**config.mk**
```make
export PLATFORM = ihp-sg13g2
export DESIGN_NAME = piso_serializer
export DESIGN_NICKNAME = d
export VERILOG_FILES = /design/src/rtl/piso_serializer_pkg.sv /design/src/rtl/piso_serializer.sv
export SDC_FILE = /design/constraint.sdc
export NUM_CORES = 1
export LEC_CHECK = 0
export BUFFER_PORTS_ARGS = -buffer_cell sg13g2_buf_2
export CELL_PAD_IN_SITES_DETAIL_PLACEMENT = 0
export CELL_PAD_IN_SITES_GLOBAL_PLACEMENT = 1
export CORE_AREA = 20 20 83 86
export DETAILED_ROUTE_END_ITERATION = 8
export DIE_AREA = 0 0 103 106
export PLACE_DENSITY_LB_ADDON = 0.2
export SYNTH_ARGS = -nofsm -noshare
export SYNTH_HDL_FRONTEND = slang
export SYNTH_SLANG_ARGS = --single-unit
```
**constraint.sdc**
```tcl
create_clock -name clk -period 1.06 [get_ports clk]
set_input_delay 0.159 -clock clk [delete_from_list [all_inputs] [get_ports clk]]
set_output_delay 0.159 -clock clk [all_outputs]
set_load 0.1 [all_outputs]
```
**src/rtl/piso_serializer_pkg.sv**
```systemverilog
// Shared types and constants for the parallel-in/serial-out serializer.
package piso_serializer_pkg;

  typedef enum logic {
    ST_IDLE  = 1'b0,
    ST_SHIFT = 1'b1
  } state_e;

  localparam bit ORDER_MSB_FIRST = 1'b1;
  localparam bit ORDER_LSB_FIRST = 1'b0;

  // Bit counter width; the counter only needs to reach width-1.
  function automatic int unsigned bitcnt_width(input int unsigned width);
    return (width < 2) ? 1 : $clog2(width);
  endfunction

endpackage

```
**src/rtl/piso_serializer.sv**
```systemverilog
// Accepts a WIDTH-bit word over valid/ready and emits it one bit per cycle,
// with a frame qualifier and an end-of-word pulse; back-to-back words have no gap.
module piso_serializer
  import piso_serializer_pkg::*;
#(
  parameter int unsigned WIDTH      = 8,
  parameter bit          MSB_FIRST  = 1'b1,
  parameter bit          IDLE_LEVEL = 1'b0
) (
  input  logic             clk,
  input  logic             reset,
  input  logic [WIDTH-1:0] data_in,
  input  logic             valid_in,
  output logic             ready_out,
  output logic             sdata,
  output logic             sframe,
  output logic             done
);

  localparam int unsigned      CNT_W    = bitcnt_width(WIDTH);
  localparam logic [CNT_W-1:0] LAST_BIT = CNT_W'(WIDTH - 1);
  localparam bit               MSB_MODE = (MSB_FIRST == ORDER_MSB_FIRST);

  state_e           state_q, state_d;
  logic [WIDTH-1:0] shreg_q, shreg_d;
  logic [CNT_W-1:0] bitcnt_q, bitcnt_d;
  logic             sdata_q, sdata_d;
  logic             sframe_q, sframe_d;
  logic             done_q, done_d;
  logic             last_bit;
  logic             accept;

  function automatic logic out_bit(input logic [WIDTH-1:0] s);
    return MSB_MODE ? s[WIDTH-1] : s[0];
  endfunction

  assign last_bit  = (state_q == ST_SHIFT) && (bitcnt_q == LAST_BIT);
  assign ready_out = (state_q == ST_IDLE) || last_bit;
  assign accept    = valid_in && ready_out;

  always_comb begin
    state_d  = state_q;
    shreg_d  = shreg_q;
    bitcnt_d = bitcnt_q;
    unique case (state_q)
      ST_IDLE: begin
        if (accept) begin
          state_d  = ST_SHIFT;
          shreg_d  = data_in;
          bitcnt_d = '0;
        end
      end
      ST_SHIFT: begin
        if (last_bit) begin
          if (accept) begin
            shreg_d  = data_in;
            bitcnt_d = '0;
          end else begin
            state_d  = ST_IDLE;
            shreg_d  = '0;
            bitcnt_d = '0;
          end
        end else begin
          shreg_d  = MSB_MODE ? (shreg_q << 1) : (shreg_q >> 1);
          bitcnt_d = bitcnt_q + CNT_W'(1);
        end
      end
      default: begin
        state_d  = ST_IDLE;
        shreg_d  = '0;
        bitcnt_d = '0;
      end
    endcase

    // Outputs are registered, so they are derived from the next-state values.
    sframe_d = (state_d == ST_SHIFT);
    sdata_d  = sframe_d ? out_bit(shreg_d) : IDLE_LEVEL;
    done_d   = sframe_d && (bitcnt_d == LAST_BIT);
  end

  always_ff @(posedge clk or negedge reset) begin
    if (!reset) begin
      state_q  <= ST_IDLE;
      shreg_q  <= '0;
      bitcnt_q <= '0;
      sdata_q  <= IDLE_LEVEL;
      sframe_q <= 1'b0;
      done_q   <= 1'b0;
    end else begin
      state_q  <= state_d;
      shreg_q  <= shreg_d;
      bitcnt_q <= bitcnt_d;
      sdata_q  <= sdata_d;
      sframe_q <= sframe_d;
      done_q   <= done_d;
    end
  end

  assign sdata  = sdata_q;
  assign sframe = sframe_q;
  assign done   = done_q;

endmodule

```
Yosys cells after proc, flatten, opt, wreduce, memory -nomap -nowiden
Cells that the tools add are included.
{"block": "totals", "mem_count": 0, "romBits": 0, "elab_cells": 26, "output_inout_bits": 4, "in_bits": 11, "mem_bits_rw": 0, "regBits": 14, "latchBits": 0}
{"block": "op_classes", "n_eq_ne": 3, "div": 0, "shift": 0, "multipliers": 0, "addsub": 1, "bitwise": 1, "n_lt_le_gt_ge": 0, "n_mux": 11, "n_reduce_logical": 4}
{"operator": "$mux 8", "count": 3}
{"operator": "$pmux 8 s2", "count": 1}
{"operator": "$eq 3x3->1 const B", "count": 2}
{"operator": "$mux 3", "count": 2}
{"operator": "$pmux 3 s2", "count": 1}
{"operator": "$add 3x1->3 const B", "count": 1}
{"operator": "$logic_and 1x1->1", "count": 3}
{"operator": "$mux 1", "count": 3}
{"operator": "$ne 2x2->1 const B", "count": 1}
{"operator": "$pmux 1 s2", "count": 1}
{"operator": "$logic_or 1x1->1", "count": 1}
{"operator": "$not 1->1", "count": 1}

Logic depth before layout (Yosys ltp)
{"block": "logic_depth", "ltp_word": 8, "depth_mapped": 4, "depth_no_buf": 3}

Least setup slack after synthesis
OpenSTA, ideal clock, no wires.
{"block": "synth_timing", "path_kind": "register -> register", "from": "reg sframe (netlist name)", "to": "reg sdata_q (netlist: sdata)", "t_arrival_ns": 0.914, "path_buffers": 1, "path_stages_with_launch": 4, "setup_ns": 0.118, "period_less_slack_ns": 1.031, "required_time_ns": 0.942, "path_slack_ns": 0.029, "path_cell_list": "dfrbpq_1 -> o21ai_1 -> buf_4 -> mux2_1"}
{"item": "end signal, assigned", "line_no": "piso_serializer.sv:93", "text": "sdata_q <= sdata_d;"}
{"item": "end, declared", "line_no": "piso_serializer.sv:27", "text": "logic sdata_q, sdata_d;"}

Final worst setup path
{"block": "layout_timing", "from": "reg bitcnt_q[2]", "to": "out ready_out"}
{"block": "layout_via", "elab_chain_cells": 3}
{"item": "start, declared", "line_no": "piso_serializer.sv:26", "text": "logic [CNT_W-1:0] bitcnt_q, bitcnt_d;"}
{"item": "start signal, assigned", "line_no": "piso_serializer.sv:92", "text": "bitcnt_q <= bitcnt_d;"}
{"item": "$eq 3x3->1", "line_no": "piso_serializer.sv:37", "text": "assign last_bit = (state_q == ST_SHIFT) && (bitcnt_q == LAST_BIT);"}
{"item": "$logic_and 1x1->1", "line_no": "piso_serializer.sv:37"}
{"item": "$logic_or 1x1->1", "line_no": "piso_serializer.sv:38", "text": "assign ready_out = (state_q == ST_IDLE) || last_bit;"}
{"item": "end, declared", "line_no": "piso_serializer.sv:14", "text": "output logic ready_out,"}
Every way passes these cells.

==> metrics.md <==
| Metric | Value |
|---|---|
| Metal4 global-route usage | `0` |
| Fin cells | `85` |
| Post-Syn Area | `0.00115 mm²` |
| Hold_sp | `data_in[0]` |
| Netlist cell types | `17` |
| Number of core rows | `16` |
| Worst flop-to-flop path startpoint | `bitcnt_q[0]` |
| Pwr/cell area | `1350 mW/mm²` |
| Period utilization | `0.923` |
| Hold Crit Depth | `3` |
| Total of max-cap violations | `0` |
| Setup crit end kind | `output pin` |
| Die area | `0.0109 mm²` |
| Max-fanout violation count | `0` |
| Tightest Pin Transition | `216 ps` |
| Sum of negative setup slack | `0 ps` |
| Peak VDD IR | `between 10000 and 15000 µV` |
| Reg clk slew, reported paths | `70 ps` |
| Worst path required time | `roughly 900 ps` |
| Post-CTS Hold Fix Bufs | `0` |
| Die width | `103 µm` |
| GR Util Metal3 | `0.0481` |
| Worst Path Arrival | `about 820 ps` |
| Area Growth Syn to Fin | `17.6%` |
| Syn. warnings | `1` |
| Initial antenna violation count | `0` |
| Clock network power share | `0.087` |
| Cell-internal power | `about 1300 µW` |
| Final WL | `2.01 mm` |
| Count of pins over their slew limit | `0` |
| Antenna Cells | `0` |
| Final worst path period need | `around 980 ps` |
| Congestion Overflow GR | `0` |
| Tapcells | `0` |
| Synth Register Bits | `13` |
| Vias per cell | `roughly 5.5` |
| DR iter-0 viols | `19` |
| H-Tree Level Count | `1` |
| Headroom to the max-slew limit | `0.914` |
| Critical Path Fanout Max | `7` |
| Buffers on Ports | `14` |
| Area of the core | `0.00377 mm²` |
| Leakage power | `between 0.15 and 0.2 µW` |
| CTS Root Buffer Type | `buf_2` |
| Die height | `106 µm` |
| Final Wtd Congestion | `0.499` |
| Placed cells | `79` |
| Syn Inst Count | `between 60 and 70` |
| HP Class | `in2reg` |
| Final net count | `97` |
| Logic pwr share | `0.353` |
| Vias in the first global route | `slightly above 500` |
| First-pass GRT wire length | `3.15 mm` |
| Post-DR wirelength/cell | `23.6 µm` |
| Clk_skew | `1.00 ps` |
| Reg2reg setup slack | `~170 ps` |
| Final hold violations | `0` |
| Largest net degree at the start of global routing | `8` |
| CTS tree | `built` |
| Switch share | `0.316` |
| Final ANT Viol Nets | `0` |
| Setup violations, final | `0` |
| Worst setup SP type | `register` |
| Worst setup path class | `reg2out` |
| Crit. Startpoint | `bitcnt_q[2]` |
| Switching power total | `580 µW` |
| Run status | `finished clean` |
| CTS sink count | `13` |
| Clock latency on the worst-skew pair | `170 ps` |
| Routed via count | `roughly 470` |
| Worst reg2reg path depth | `4` |
| Hold EP | `shreg_q[0]` |
| DRC | `0` |
| Initial core utilization | `0.306` |
| Avg Cell Area, Syn | `18.3 µm²` |
| I/O pins | `15` |
| First drt pass iteration count | `4` |
| Clock tree buffer depth | `2` |
| HPWL after DPL | `approximately 1.6 mm` |
| Sequential share of the synthesized area | `0.552` |
| TritonCTS Buffers | `3` |
| GRT Metal2 Usage | `0.0644` |
| Global Route Usage Sum | `0.0276` |
| Post-synth net total | `74` |
| Critical R2R Capture | `shreg_q[1]` |
| Max Fclk | `approximately 1000 MHz` |
| Share of power burned in registers | `0.559` |
| Proportion of layout cells with a drive suffix above 1 | `0.282` |
| GRT Max-Usage Layer | `Metal2` |
==> critical path, stage by stage, from the launching register on <==
cell      delay (ps)
dfrbpq_2         230
nand2_2           60
o21ai_1          100
buf_4            140
buf_8            120
==> layout by cell type, fill, tap and decap left out, types with 2 or more instances in the layout <==
cell      count
inv_1        10
dfrbpq_1     10
buf_1         4
a22oi_1       7
dfrbpq_2      3
o21ai_1      10
xor2_1        2
mux2_1        7
buf_2        18
nand2_1       4
==> metal layers <==
layer / vias to the layer above / routed length, µm / share of wire
Metal4: 0 / 21 / 0.010
Metal1: 269 / - / -
Metal3: 4 / 1010 / 0.50
Metal5: - / 0 / 0
Metal2: 193 / 975 / 0.49
==> worst max-delay path by stage <==
| stage | end | cells after the start | slack [ps] |
|---|---|---|---|
| after global placement | sframe | 5 | 200 |
| after detailed placement | shreg_q[1] | 5 | 210 |
| after CTS | ready_out | 4 | 10 |
| after global routing | ready_out | 4 | -2 |
| final | ready_out | 4 | 80 |
| after floorplan | sdata | 3 | 30 |
==> state kept, by name, indices dropped and copies added, names as in the netlist <==
| register | flops |
|---|---|
| shreg_q | 7 |
| sframe | 1 |
| sdata | 1 |
| done | 1 |
| bitcnt_q | 3 |
==> synthesized netlist by cell type, drive strengths merged <==
master,count,area share
xor2,2,0.025
dfrbpq,13,0.55
nor2,1,0.0063
and2,1,0.0079
nand2,5,0.035
nor2b,1,0.0079
a22oi,7,0.066
a21oi,1,0.0079
mux2,7,0.11
and4,1,0.013
inv,9,0.042
o21ai,10,0.079
buf,3,0.033
nand2b,1,0.0079
nor3,1,0.0079
==> stage by stage <==
step / cell area [µm²] / total power (µW) / hold WS, ps / util / setup WS, ps
global placement: 1300 / 1650 / 287 / 0.344 / 204
floorplan: 1150 / 1490 / 255 / - / 28.6
detailed placement: 1300 / 1660 / 295 / 0.344 / 207
finish: 1360 / 1830 / 156 / 0.360 / 81.4
CTS: 1330 / 1810 / 149 / 0.353 / 12.5
global route: 1360 / 1930 / 147 / 0.360 / -1.67
==> timing repair <==
action | in CTS | in global routing
setup buffers | 0 | 2
endpoints found under the hold margin | 0 | 0
resized for setup | 0 | 4
endpoints found under the setup margin | 0 | 1
==> final cells by class <==
| type | count | area [µm²] |
|---|---|---|
| flip-flops and latches | 13 | 642 |
| multi-input cells | 38 | 430 |
| repair buffers | 21 | 203 |
| clock buffers | 3 | 27.2 |
| inverters | 9 | 49.0 |
| clock inverters | 1 | 5.44 |
| fillers | 251 | 2420 |
==> power by group through the flow <==
stage | Combinational [µW] | Clock, µW | Sequential, µW
2_1_floorplan | 350 | 0 | 1140
3_3_place_gp | 616 | 0 | 1040
3_5_place_dp | 616 | 0 | 1040
4_1_cts | 619 | 167 | 1030
5_1_grt | 709 | 187 | 1040
6_report | 647 | 160 | 1030
==> cell families (layout without fill, tap and decap cells) <==
family	count (synthesis)	count (layout)	synth area share
buffers and inverters	12	34	0.0755
DFF	13	13	0.552
xor gates and xnor gates	2	2	0.0252
muxes	7	7	0.110
AOI/OAI and AO/OA	18	18	0.152
and+or+nand+nor	11	11	0.0849
No activity file was read; power rests on OpenSTA's default activity.
